[src/rtl/uart_rx_fifo.sv]
// 8N1 UART receiver with a two-flop line synchroniser, midpoint bit sampling and
// stop-bit checking, feeding a show-ahead receive FIFO popped by the peripheral bus.
module uart_rx_fifo #(
  parameter int CLKS_PER_BIT = 234,
  parameter int FIFO_DEPTH   = 4
) (
  input  logic                          raw_clk,
  input  logic                          reset_n,
  input  logic                          rx_pin,
  input  logic                          rx_read,
  output logic [7:0]                    rx_data,
  output logic                          rx_valid,
  output logic [$clog2(FIFO_DEPTH):0]   fifo_count,
  output logic                          rx_overflow,
  output logic                          frame_error,
  input  logic                          clear_errors
);

  localparam int CW = $clog2(CLKS_PER_BIT);
  localparam int PW = $clog2(FIFO_DEPTH);
  localparam logic [CW-1:0] CNT_LAST = CW'(CLKS_PER_BIT - 1);
  localparam logic [CW-1:0] CNT_HALF = CW'(CLKS_PER_BIT / 2 - 1);
  localparam logic [PW:0]   FULL_CNT = (PW + 1)'(FIFO_DEPTH);

  typedef enum logic [2:0] {
    IDLE  = 3'd0,
    START = 3'd1,
    DATA  = 3'd2,
    STOP  = 3'd3,
    BRK   = 3'd4
  } state_t;

  logic          sync1_q;
  logic          rx_s_q;
  state_t        state_q;
  logic [CW-1:0] cnt_q;
  logic [2:0]    idx_q;
  logic [7:0]    shift_q;

  logic [7:0]    mem_q [FIFO_DEPTH];
  logic [PW-1:0] wr_ptr_q;
  logic [PW-1:0] rd_ptr_q;
  logic [PW:0]   count_q;
  logic          ovf_q;
  logic          ferr_q;

  logic stop_tick;
  logic push;
  logic ferr_set;
  logic full;
  logic pop;
  logic wr_en;
  logic ovf_set;

  always_ff @(posedge raw_clk or negedge reset_n) begin
    if (!reset_n) begin
      sync1_q <= 1'b1;
      rx_s_q  <= 1'b1;
    end else begin
      sync1_q <= rx_pin;
      rx_s_q  <= sync1_q;
    end
  end

  // Receive FSM: counter restarts on entering START and DATA, then wraps bit by bit.
  always_ff @(posedge raw_clk or negedge reset_n) begin
    if (!reset_n) begin
      state_q <= IDLE;
      cnt_q   <= '0;
      idx_q   <= '0;
      shift_q <= '0;
    end else begin
      case (state_q)
        IDLE: begin
          if (!rx_s_q) begin
            cnt_q   <= '0;
            state_q <= START;
          end
        end
        START: begin
          if (cnt_q == CNT_HALF) begin
            cnt_q <= '0;
            idx_q <= '0;
            state_q <= rx_s_q ? IDLE : DATA;
          end else begin
            cnt_q <= cnt_q + 1'b1;
          end
        end
        DATA: begin
          if (cnt_q == CNT_LAST) begin
            cnt_q          <= '0;
            shift_q[idx_q] <= rx_s_q;
            idx_q          <= idx_q + 1'b1;
            if (idx_q == 3'd7) state_q <= STOP;
          end else begin
            cnt_q <= cnt_q + 1'b1;
          end
        end
        STOP: begin
          if (cnt_q == CNT_LAST) begin
            cnt_q   <= '0;
            state_q <= rx_s_q ? IDLE : BRK;
          end else begin
            cnt_q <= cnt_q + 1'b1;
          end
        end
        BRK: begin
          if (rx_s_q) state_q <= IDLE;
        end
        default: state_q <= IDLE;
      endcase
    end
  end

  assign stop_tick = (state_q == STOP) && (cnt_q == CNT_LAST);
  assign push      = stop_tick && rx_s_q;
  assign ferr_set  = stop_tick && !rx_s_q;

  // A pop in the same cycle frees the slot, so a push into a full FIFO still lands.
  assign full    = (count_q == FULL_CNT);
  assign pop     = rx_read && (count_q != '0);
  assign wr_en   = push && (!full || pop);
  assign ovf_set = push && full && !pop;

  always_ff @(posedge raw_clk) begin
    if (wr_en) mem_q[wr_ptr_q] <= shift_q;
  end

  always_ff @(posedge raw_clk or negedge reset_n) begin
    if (!reset_n) begin
      wr_ptr_q <= '0;
      rd_ptr_q <= '0;
      count_q  <= '0;
      ovf_q    <= 1'b0;
      ferr_q   <= 1'b0;
    end else begin
      if (wr_en) wr_ptr_q <= wr_ptr_q + 1'b1;
      if (pop)   rd_ptr_q <= rd_ptr_q + 1'b1;
      case ({wr_en, pop})
        2'b10:   count_q <= count_q + 1'b1;
        2'b01:   count_q <= count_q - 1'b1;
        default: count_q <= count_q;
      endcase
      if (ovf_set)           ovf_q <= 1'b1;
      else if (clear_errors) ovf_q <= 1'b0;
      if (ferr_set)          ferr_q <= 1'b1;
      else if (clear_errors) ferr_q <= 1'b0;
    end
  end

  assign rx_valid    = (count_q != '0);
  assign rx_data     = rx_valid ? mem_q[rd_ptr_q] : 8'h00;
  assign fifo_count  = count_q;
  assign rx_overflow = ovf_q;
  assign frame_error = ferr_q;

endmodule

[config.mk]
export PLATFORM = asap7
export DESIGN_NAME = uart_rx_fifo
export DESIGN_NICKNAME = d
export VERILOG_FILES = /design/src/rtl/uart_rx_fifo.sv
export SDC_FILE = /design/constraint.sdc
export NUM_CORES = 1
export LEC_CHECK = 0
export ABC_CLOCK_PERIOD_IN_PS = 938
export BUFFER_PORTS_ARGS = -buffer_cell BUFx2_ASAP7_75t_R
export CAP_MARGIN = 20
export CORE_UTILIZATION = 40
export CORNER = TC
export DETAILED_ROUTE_END_ITERATION = 12
export PLACE_DENSITY = 0.68
export RECOVER_POWER = 25
export SLEW_MARGIN = 20
export SYNTH_ARGS = -nofsm -noshare
export SYNTH_HDL_FRONTEND = slang
export SYNTH_SLANG_ARGS = --single-unit
[constraint.sdc]
# times in ps, capacitances in fF
create_clock -name raw_clk -period 938 [get_ports raw_clk]
set_clock_uncertainty 20 [all_clocks]
set_input_delay 46.9 -clock raw_clk [delete_from_list [all_inputs] [get_ports raw_clk]]
set_output_delay 46.9 -clock raw_clk [all_outputs]
set_load 5 [all_outputs]
==> reports/results.tsv, run 1 <==
stage	metric	value	unit
worst_setup_path	ff2ff_setup_slack	558	ps
placed_design	place_congestion	0.5005	
floorplanning	io_pins	19	
placed_design	hpwl	592.6	um
sta	slew_headroom	0.5261	
detailed_routing	remaining_drc_errors	0	
cells_and_area	layout_commonest_cell	INVx1	
sta	setup_viol	0	
cts	cts_made_buffers	9	
worst_setup_path	endpoint_kind	flip-flop	
sta	drv_slew	0	
detailed_routing	first_pass_iters	4	
yosys	ys_types	38	
yosys	netlist_area	50.83	um2
worst_setup_path	critical_path_class	flip-flop to flip-flop	
yosys	ys_seq_elements	65	
power_and_ir_drop	ir_worst_vdd	2.896	mV
global_routing	grt-ovfl-total	0	
floorplanning	dieHeight	13.27	um
cells_and_area	n_antenna_cell	0	
power_and_ir_drop	p_per_area	3740	nW/um2
worst_setup_path	cpPeakStageDelay	94	ps
cts	cts_tree	done	
yosys	yosys_warnings	1	
sta	hold_violations	0	
sta	period_needed	379.8	ps
global_routing	grt_pass1_vias	3016	
floorplanning	die_area	176.1	um2
cts	cts.sinks	65	
worst_setup_path	cp_max_fo	18	
cells_and_area	layout_common_cells	INVx1 (39), AND2x2 (36), AOI21x1 (33), DFFASRHQNx1 (33), TIEHIx1 (33)	
yosys	synth_top_cell_by_area	DFFASRHQNx1	
cells_and_area	syn2layout_area_growth	8.749	%
worst_setup_path	crit_slowest_cell	OR5x1	
detailed_routing	wirelength	814	um
detailed_routing	routed-via-count	3159	
yosys	ys_top_cells_by_area	DFFASRHQNx1 (25%), DFFHQNx1 (18%), AOI21x1 (7.6%)	
yosys	synth_top_area_share	0.2461	
worst_setup_path	timing.rr.start	cnt_q[0]	
cts	clkSlewWorstSetupHoldPaths	21	ps
sta	finalCritPeriodShare	0.4049	
placed_design	io_buffers	18	
min_path	hold_class	primary input to async pin	
floorplanning	core	124.3	um2
sta	rsz0062_at_grt	no	
worst_setup_path	path_cells	OR2x2 -> OR5x1 -> OR5x2 -> AND2x2 -> AOI21x1	
cts	clock_latency	63	ps
cells_and_area	regArea	21.84	um2
floorplanning	fp.dieW	13.27	um
detailed_routing	drt_iter0_drc	53	
floorplanning	start_util	0.4088	
sta	clock.fmax	2.633	GHz
worst_setup_path	r2r_end	mem_q[2][6]	
cells_and_area	drive_above_1_share	0.3528	
worst_setup_path	crit_arrival	408	ps
detailed_routing	avgViaCountPerCell	6.408	
power_and_ir_drop	power.leakage	46.68	nW
yosys	synth_cells	365	
sta	tightest_slew	151.6	ps
run	timing.max_cap.violations	0	
worst_setup_path	cp.required	966	ps
worst_setup_path	rr_worst_depth	5	
cts	cts-root-buf	BUFx4	
cells_and_area	n_fill_cell	622	
global_routing	grt_pass1_wl	1391	um
floorplanning	rows	41	
detailed_routing	routedWlPerCell	1.651	um
yosys	yosysSeqAreaShare	0.4297	
worst_setup_path	startpoint_type	flip-flop	
cts	cts_resized	0	
sta	setup-tns-final	0	ps
global_routing	track_usage	0.06081	
cells_and_area	nets	411	
status	status	complete, no violations	
detailed_routing	drtAntennaViolNets	0	
cells_and_area	post-route-util	0.4445	
cts	htreeDepth	3	
cells_and_area	multiInputGateArea	24.70	um2
cts	cts.path.max_buffers	2	
global_routing	grt_max_degree	34	
yosys	avgSynthCellArea	0.1392	um2
worst max path at each step:
stage	startpoint	to	slack, ps	cells after the start
final	cnt_q[0]	mem_q[2][6]	558	5
after global routing	cnt_q[0]	mem_q[0][7]	552	5
after detailed placement	cnt_q[0]	mem_q[3][4]	558	5
after CTS	cnt_q[0]	mem_q[2][1]	560	5
after floorplan	cnt_q[0]	mem_q[0][0]	619	7
after global placement	cnt_q[0]	mem_q[3][1]	561	5
power by group:
group	internal, mW	switching [mW]
Clock	0.0220	0.0288
Combinational	0.0351	0.0421
Sequential	0.0730	0.00573
Total	0.130	0.0767
worst max-delay path: cells and delay by family (launching register included):
family / cells / cell delay, ps
AND/OR/NAND/NOR: 4 / 243
flip-flops: 1 / 87
AO/OA/AOI/OAI: 1 / 11
stage by stage:
| stage | hold slack (ps) | cell area (um2) | instances | worst slack, ps | total power [mW] |
|---|---|---|---|---|---|
| after floorplan | 0.2324 | 52.23 | 397 | 619.4 | 0.1455 |
| after global placement | 26.91 | 53.48 | 472 | 560.7 | 0.1587 |
| after detailed placement | 27.40 | 53.48 | 472 | 558.3 | 0.1593 |
| after CTS | 3.158 | 55.27 | 493 | 560.0 | 0.2091 |
| after global routing | 2.833 | 55.27 | 493 | 551.6 | 0.2148 |
| final | 2.759 | 55.27 | 493 | 558.2 | 0.2067 |
logic make-up (layout without fill, tap and decap cells):
| family | count (synthesis) | in the layout | synth area share |
|---|---|---|---|
| AND/OR/NAND/NOR | 132 | 132 | 0.2473 |
| other | 1 | 33 | 0.0008606 |
| flip-flops | 65 | 65 | 0.4297 |
| AO/OA/AOI/OAI | 92 | 92 | 0.2068 |
| buffers and inverters | 65 | 79 | 0.08348 |
| XOR/XNOR | 10 | 10 | 0.03184 |
synth_stat cells:
| cell | number |
|---|---|
| AND2x2 | 36 |
| AND2x4 | 3 |
| AND3x1 | 8 |
| AND4x1 | 6 |
| AND5x1 | 1 |
| AO21x1 | 4 |
| AO221x2 | 1 |
| AO22x1 | 3 |
| AO32x1 | 1 |
| AOI211x1 | 2 |
| AOI21x1 | 33 |
| BUFx12f | 1 |
| BUFx2 | 16 |
| BUFx3 | 1 |
| BUFx4f | 1 |
| BUFx5 | 4 |
| BUFx6f | 3 |
| DFFASRHQNx1 | 33 |
| DFFHQNx1 | 32 |
| INVx1 | 39 |
| NAND2x1 | 28 |
| NAND3x1 | 1 |
| NOR2x1 | 10 |
| NOR3x2 | 1 |
| OA211x2 | 18 |
| OA21x2 | 21 |
| OAI21x1 | 9 |
| OR2x2 | 9 |
| OR3x1 | 12 |
| OR3x2 | 1 |
| OR4x1 | 6 |
| OR4x2 | 2 |
| OR5x1 | 4 |
| OR5x2 | 4 |
| TIEHIx1 | 1 |
| XNOR2x1 | 1 |
| XNOR2x2 | 8 |
| XOR2x2 | 1 |
state kept, by name (all words and copies together), names as in the netlist:
name         cells
rx_overflow      1
state_q          3
mem_q           32
rd_ptr_q         2
idx_q            3
wr_ptr_q         2
sync1_q          1
frame_error      1
rx_s_q           1
shift_q          8
cnt_q            8
fifo_count       3
area by class of cell:
cell class / instances / share of cell area
clock buffer: 12 / 0.02058
clock inverter: 4 / 0.005276
inverter: 39 / 0.03086
multi-input combinational: 234 / 0.4468
sequential: 65 / 0.3951
tap: 82 / 0.04326
tie: 33 / 0.02611
timing repair buffer: 24 / 0.03192
timing repair:
action,CTS,global route
hold endpoints to repair,34,0
hold buffers,5,0
setup buffers,0,0
setup endpoints to repair,0,0
per-layer routing:
layer / global-route usage / routed length, um / vias up / part of all wire
M7: 0 / 0 / - / 0
M6: 0 / 0 / 0 / 0
M3: 0.1269 / 422 / 96 / 0.52
M4: 0.02819 / 52 / 20 / 0.064
M1: - / - / 1276 / -
M2: 0.1239 / 319 / 1767 / 0.39
M5: 0.01855 / 21 / 0 / 0.026
Power figures use the tool's default switching activity.
==> run 2, diff against run 1 <==
- ABC_AREA: not set -> 1
- ABC_CLOCK_PERIOD_IN_PS: 938 -> 310
- PLACE_DENSITY: 0.68 -> 0.7
- clock period: 938 -> 310 ps (I/O delays scaled with it)
==> run 2 against run 1 <==
Against the previous run:
- die area increased by 1.2%
- via count rose by 10%
- critical path depth up 4
- cell count is 11% higher
- critical path type unchanged
- largest cell class unchanged
==> reports/results.tsv, run 2 <==
stage	metric	value	unit
placed_design	pre_cts_ws	13.17	ps
floorplanning	rows	41	
floorplanning	die_area	178.2	um2
sta	worst_slack	10.62	ps
yosys	synth_top_area_share	0.2427	
global_routing	grt_pass1_wl	1495	um
placed_design	place_congestion	0.4965	
placed_design	hpwl	670.1	um
cts	cts_tree	done	
worst_setup_path	cp.required	336	ps
cells_and_area	layout_common_cells	AO21x1 (73), OAI21x1 (44), BUFx2 (35), DFFASRHQNx1 (33), TIEHIx1 (33)	
sta	setup_viol	0	
sta	finalCritPeriodShare	0.9657	
yosys	ys_top_cells_by_area	DFFASRHQNx1 (24%), DFFHQNx1 (18%), AO21x1 (12%)	
detailed_routing	wirelength	890	um
yosys	synth_comb_area_leader	compound AO/OA/AOI/OAI gates	
cells_and_area	reg.largest.list	mem_q: 32 flops, cnt_q: 8 flops, shift_q: 8 flops	
cts	cts_made_buffers	9	
cells_and_area	drive_above_1_share	0.2543	
cells_and_area	multiInputGateArea	25.81	um2
cts	clkSlewWorstSetupHoldPaths	24	ps
worst_setup_path	crit_arrival	325	ps
sta	slew_headroom	0.6697	
detailed_routing	remaining_drc_errors	0	
power_and_ir_drop	ir_worst_vdd	7.667	mV
cts	cts.sinks	65	
power_and_ir_drop	power.leakage	51.64	nW
cells_and_area	instances_no_fill	546	
global_routing	grt-ovfl-total	0	
yosys	synth-main-ff-cell	DFFASRHQNx1	
detailed_routing	avgViaCountPerCell	6.386	
yosys	synth_xor_area_frac	0.01867	
detailed_routing	first_pass_iters	2	
yosys	yosys_warnings	1	
global_routing	grt_pass1_vias	3323	
sta	tightest_slew	105.7	ps
yosys	synth_cells	384	
detailed_routing	drt_iter0_drc	56	
worst_setup_path	endpoint_kind	flip-flop	
detailed_routing	drtAntennaViolNets	0	
detailed_routing	routed-via-count	3487	
sta	clock.fmax	3.340	GHz
cts	cts-root-buf	BUFx4	
worst_setup_path	cp_max_fo	5	
placed_design	io_buffers	18	
worst_setup_path	startpoint_type	flip-flop	
cells_and_area	regMostFlops	mem_q	
cells_and_area	nets	464	
yosys	yosysMostFrequentCell	AO21x1	
floorplanning	io_pins	19	
global_routing	grt_max_degree	33	
power_and_ir_drop	p_per_area	12190	nW/um2
floorplanning	fp.dieW	13.35	um
yosys	ys_top_cells_by_count	AO21x1 (73), OAI21x1 (44), DFFASRHQNx1 (33), INVx1 (33), DFFHQNx1 (32)	
yosys	synth_compound_area_frac	0.2775	
cts	cts.path.max_buffers	2	
sta	holdWs	3.666	ps
cells_and_area	fin_area	60.35	um2
cells_and_area	largest_reg_flops	32	
cells_and_area	n_antenna_cell	0	
yosys	synth-simple-area-share	0.2045	
status	status	complete, no violations	
worst_setup_path	path_cells	BUFx6f -> NAND2x2 -> NOR2x1 -> INVx2 -> NOR2x1 -> INVx1 -> OA21x2 -> AND2x2 -> OAI21x1	
placed_design	placed_cell_area	56.50	um2
cts	clock_latency	65	ps
sta	hold_violations	0	
yosys	ys_seq_elements	65	
yosys	synth_fa_ha_area_frac	0	
placed_design	dpl.cell_count	511	
yosys	async_flop_share	0.5077	
cells_and_area	regArea	21.84	um2
sta	period_needed	299.4	ps
yosys	netlist_area	51.54	um2
cts	htreeDepth	3	
min_path	hold_class	primary input to flip-flop	
cells_and_area	layout_commonest_cell	AO21x1	
sta	drv_slew	0	
worst_setup_path	cpPeakStageDelay	82	ps
cells_and_area	n_fill_cell	645	
sta	rsz0062_at_grt	no	
yosys	ys_types	29	
yosys	synth_top_cell_by_area	DFFASRHQNx1	
floorplanning	dieHeight	13.35	um
cells_and_area	syn2layout_area_growth	17.09	%
run	timing.max_cap.violations	0	
worst_setup_path	path_common_cell	NOR2x1	
sta	setup-tns-final	0	ps
floorplanning	start_util	0.4125	
detailed_routing	routedWlPerCell	1.630	um
worst_setup_path	crit_slowest_cell	DFFASRHQNx1	
yosys	avgSynthCellArea	0.1342	um2
worst_setup_path	critical_path_class	flip-flop to flip-flop	
global_routing	track_usage	0.06502	
floorplanning	core	124.9	um2
yosys	yosysSeqAreaShare	0.4238	
[run 2: changes by cell type in the layout (fill, tap and decap cells not counted), moves of 14 or more]
cell / change
OAI21x1: +35
AND2x2: -20
OA21x2: -14
NOR2x1: +17
AO21x1: +69
OA211x2: -18
BUFx3: +14
AOI21x1: -18
[run 2: cell families after synthesis]
family	Yosys count
flip-flops	65
AND/OR/NAND/NOR	108
XOR/XNOR	6
other	1
buffers and inverters	63
AO/OA/AOI/OAI	141
[run 2: layer usage]
layer	GRT usage	share of wire	routed length, um	vias up
M1	-	-	-	1388
M2	0.1315	0.38	338	1956
M3	0.1404	0.53	474	121
M4	0.02282	0.060	53	22
M5	0.02203	0.027	24	0
M6	0	0	0	0
M7	0	0	0	-
[run 2: timing repair]
action	4_1_cts	5_1_grt
resized for setup	1	7
endpoints found under the setup margin	8	9
hold endpoints to repair	39	0
gates cloned	0	0
setup buffers	0	3
hold buffers	16	0
[run 2: area by class of cell]
type | instances | area share
Clock buffer | 11 | 0.02585
Clock inverter | 5 | 0.01184
Inverter | 39 | 0.03068
Multi-Input combinational cell | 255 | 0.4276
Sequential cell | 65 | 0.3619
Tap cell | 82 | 0.03962
Tie cell | 33 | 0.02392
Timing Repair Buffer | 56 | 0.07852
[run 2: metrics by stage]
| stage | power (mW) | utilization |
|---|---|---|
| 2_1_floorplan | 0.4588 | - |
| 3_3_place_gp | 0.5143 | 0.4522 |
| 3_5_place_dp | 0.5167 | 0.4522 |
| 4_1_cts | 0.7284 | 0.4799 |
| 5_1_grt | 0.7613 | 0.4830 |
| 6_report | 0.7358 | 0.4830 |
[run 2: report_power, final]
group / switching, mW / internal (mW) / leakage (nW) / total [mW]
Combinational: 0.164 / 0.129 / 36.9 / 0.293
Clock: 0.105 / 0.107 / 2.73 / 0.212
Sequential: 0.00888 / 0.221 / 12.0 / 0.230
Total: 0.278 / 0.458 / 51.6 / 0.736
[run 2: worst paths after layout]
| path | from | end | slack, ps | cells past startpoint |
|---|---|---|---|---|
| worst max register to register | state_q[2] | state_q[1] | 11 | 9 |
| worst max-delay path | state_q[2] | state_q[1] | 11 | 9 |
| min in group asynchronous | reset_n | cnt_q[6] | 5 | 6 |
| worst min-delay path | rx_read | rd_ptr_q[0] | 4 | 5 |
| worst min register to register | sync1_q | rx_s_q | 23 | 1 |
| max in group asynchronous | reset_n | shift_q[1] | 166 | 7 |
[run 2: worst max-delay path: cells and delay by family (launching register included)]
kind	cells	cell delay, ps
AND/OR/NAND/NOR	4	78
flip-flops	1	82
AO/OA/AOI/OAI	2	40
buffers and inverters	3	59
==> run 3, diff against run 2 <==
- MAX_ROUTING_LAYER: not set -> M5
==> run 3 against run 2 <==
Against the previous run:
- critical path depth fell by 4
- register-to-register slack barely moved
- sequential share of layout area fell by 0.37 points
- via count fell by 2.0%
- non-clock buffer count fell by 2
- clock-buffer cell count rose by 4
- cell count fell by 0.37%
- sequential power barely moved
- final area rose by 1.0%
- wire length rose by 0.22%
- sequential cell count did not move
- clock power rose by 40%
- critical path type unchanged
- critical endpoint is now fifo_count[0]
==> reports/results.tsv, run 3 (synthesis gave the netlist of run 2 again) <==
stage	metric	value	unit
status	status	complete, no violations	
cells_and_area	regMostFlops	mem_q	
detailed_routing	wl_m2	353	um
global_routing	grt_pass1_wl	1510	um
placed_design	hpwl	659.8	um
detailed_routing	drtAntennaViolNets	0	
cts	cts.path.max_buffers	2	
worst_setup_path	crit_slowest_cell	DFFASRHQNx1	
power_and_ir_drop	power.leakage	53.21	nW
power_and_ir_drop	p_per_area	13410	nW/um2
worst_setup_path	endpoint_kind	flip-flop	
detailed_routing	drt_iter0_drc	46	
cells_and_area	layout_common_cells	AO21x1 (73), OAI21x1 (44), BUFx2 (35), DFFASRHQNx1 (33), TIEHIx1 (33)	
detailed_routing	wl_m3	472	um
floorplanning	rows	41	
floorplanning	die_area	178.2	um2
worst_setup_path	critical_path_class	flip-flop to flip-flop	
detailed_routing	routed-via-count	3417	
cells_and_area	syn2layout_area_growth	18.30	%
floorplanning	io_pins	19	
cts	cts.sinks	65	
worst_setup_path	startpoint_type	flip-flop	
cells_and_area	reg.largest.list	mem_q: 32 flops, cnt_q: 8 flops, shift_q: 8 flops	
detailed_routing	routedWlPerCell	1.640	um
cts	clkSlewWorstSetupHoldPaths	23	ps
floorplanning	start_util	0.4125	
worst_setup_path	path_cells	NAND2x1 -> NOR3x1 -> NAND3x1 -> OAI21x1 -> XOR2x2	
global_routing	grt_pass1_vias	3307	
global_routing	grt_max_degree	33	
floorplanning	core	124.9	um2
cells_and_area	layout_commonest_cell	AO21x1	
sta	period_needed	298.4	ps
cells_and_area	largest_reg_flops	32	
detailed_routing	avgViaCountPerCell	6.281	
worst_setup_path	cp_max_fo	7	
cts	htreeDepth	3	
placed_design	dpl.cell_count	511	
sta	setup-tns-final	0	ps
global_routing	track_usage	0.08589	
worst_setup_path	cpPeakStageDelay	84	ps
worst_setup_path	critical_path.top_delay_family	simple AND/OR/NAND/NOR gates	
placed_design	io_buffers	18	
detailed_routing	wl_m4	46	um
floorplanning	dieHeight	13.35	um
worst_setup_path	rr_worst_depth	5	
cells_and_area	drive_above_1_share	0.2511	
sta	drv_slew	0	
sta	tightest_slew	91.77	ps
cells_and_area	instances_no_fill	544	
sta	finalCritPeriodShare	0.9627	
sta	rsz0062_at_grt	no	
sta	setup_viol	0	
sta	hold_violations	0	
worst_setup_path	path_depth	5	
worst_setup_path	crit_arrival	325	ps
worst_setup_path	cp.buffers_inverters	0	
min_path	hold_class	primary input to async pin	
power_and_ir_drop	total_power	0.8174	mW
cells_and_area	nets	462	
detailed_routing	remaining_drc_errors	0	
sta	holdWs	3.719	ps
floorplanning	fp.dieW	13.35	um
cts	clock_latency	64	ps
cells_and_area	post-route-util	0.4880	
detailed_routing	wirelength	892	um
run	timing.max_cap.violations	0	
global_routing	grt-ovfl-total	0	
cts	cts_tree	done	
sta	slew_headroom	0.7132	
worst_setup_path	ff2ff_setup_slack	12	ps
placed_design	place_congestion	0.5268	
cells_and_area	n_antenna_cell	0	
power_and_ir_drop	ir_worst_vdd	8.334	mV
cts	cts_made_buffers	9	
worst_setup_path	timing.rr.start	state_q[2]	
sta	clock.fmax	3.351	GHz
cts	cts-root-buf	BUFx4	
detailed_routing	first_pass_iters	2	
worst_setup_path	cp.required	336	ps
worst_setup_path	r2r_end	fifo_count[0]	
-- run 3: per-stage QoR --
step                      instance area, um2  setup WS (ps)
after detailed placement               56.50          13.59
after global placement                 56.50          13.96
final                                  60.97          11.55
after CTS                              60.67          2.456
after global routing                   60.97         0.9600
after floorplan                        52.94          25.06
-- run 3: layout make-up --
| class | instances | area, um2 |
|---|---|---|
| inverter | 39 | 1.852 |
| tap | 82 | 2.391 |
| clock buffer | 15 | 2.945 |
| multi-input combinational | 255 | 25.81 |
| fill | 635 | 63.96 |
| clock inverter | 1 | 0.1166 |
| timing repair buffer | 54 | 4.578 |
| tie | 33 | 1.443 |
| sequential | 65 | 21.84 |
-- run 3: report_power, final --
| part | switching, mW | total (mW) | internal [mW] |
|---|---|---|---|
| combinational | 0.163 | 0.290 | 0.126 |
| clock | 0.0987 | 0.297 | 0.199 |
| sequential | 0.00898 | 0.230 | 0.221 |
-- run 3: routing by layer --
| metal | global-route usage | vias to the layer above | part of all wire |
|---|---|---|---|
| M1 | - | 1384 | - |
| M2 | 0.1371 | 1916 | 0.40 |
| M3 | 0.1409 | 95 | 0.53 |
| M4 | 0.02126 | 22 | 0.052 |
| M5 | 0.02087 | 0 | 0.021 |
| M6 | - | 0 | 0 |
| M7 | - | - | 0 |
-- run 3: how the worst max path moves through the flow --
stage | start | slack, ps | end
after floorplan | state_q[0] | 25 | state_q[1]
after global placement | state_q[2] | 14 | state_q[2]
after detailed placement | state_q[2] | 14 | state_q[2]
after CTS | fifo_count[0] | 2 | rx_data[3]
after global routing | rd_ptr_q[1] | 1 | rx_data[3]
final | state_q[2] | 12 | fifo_count[0]
-- run 3: what timing repair did --
item	in CTS	in global routing
endpoints found under the setup margin	8	8
hold buffers	15	0
endpoints found under the hold margin	39	0
setup buffers	0	2
gates resized for setup	1	7
-- run 3: worst register-to-register path: cells and delay by family, from the launching register on --
family	cells	stage delay [ps]
compound gates	1	28
xor+xnor	1	39
flops	1	84
simple gates	3	110
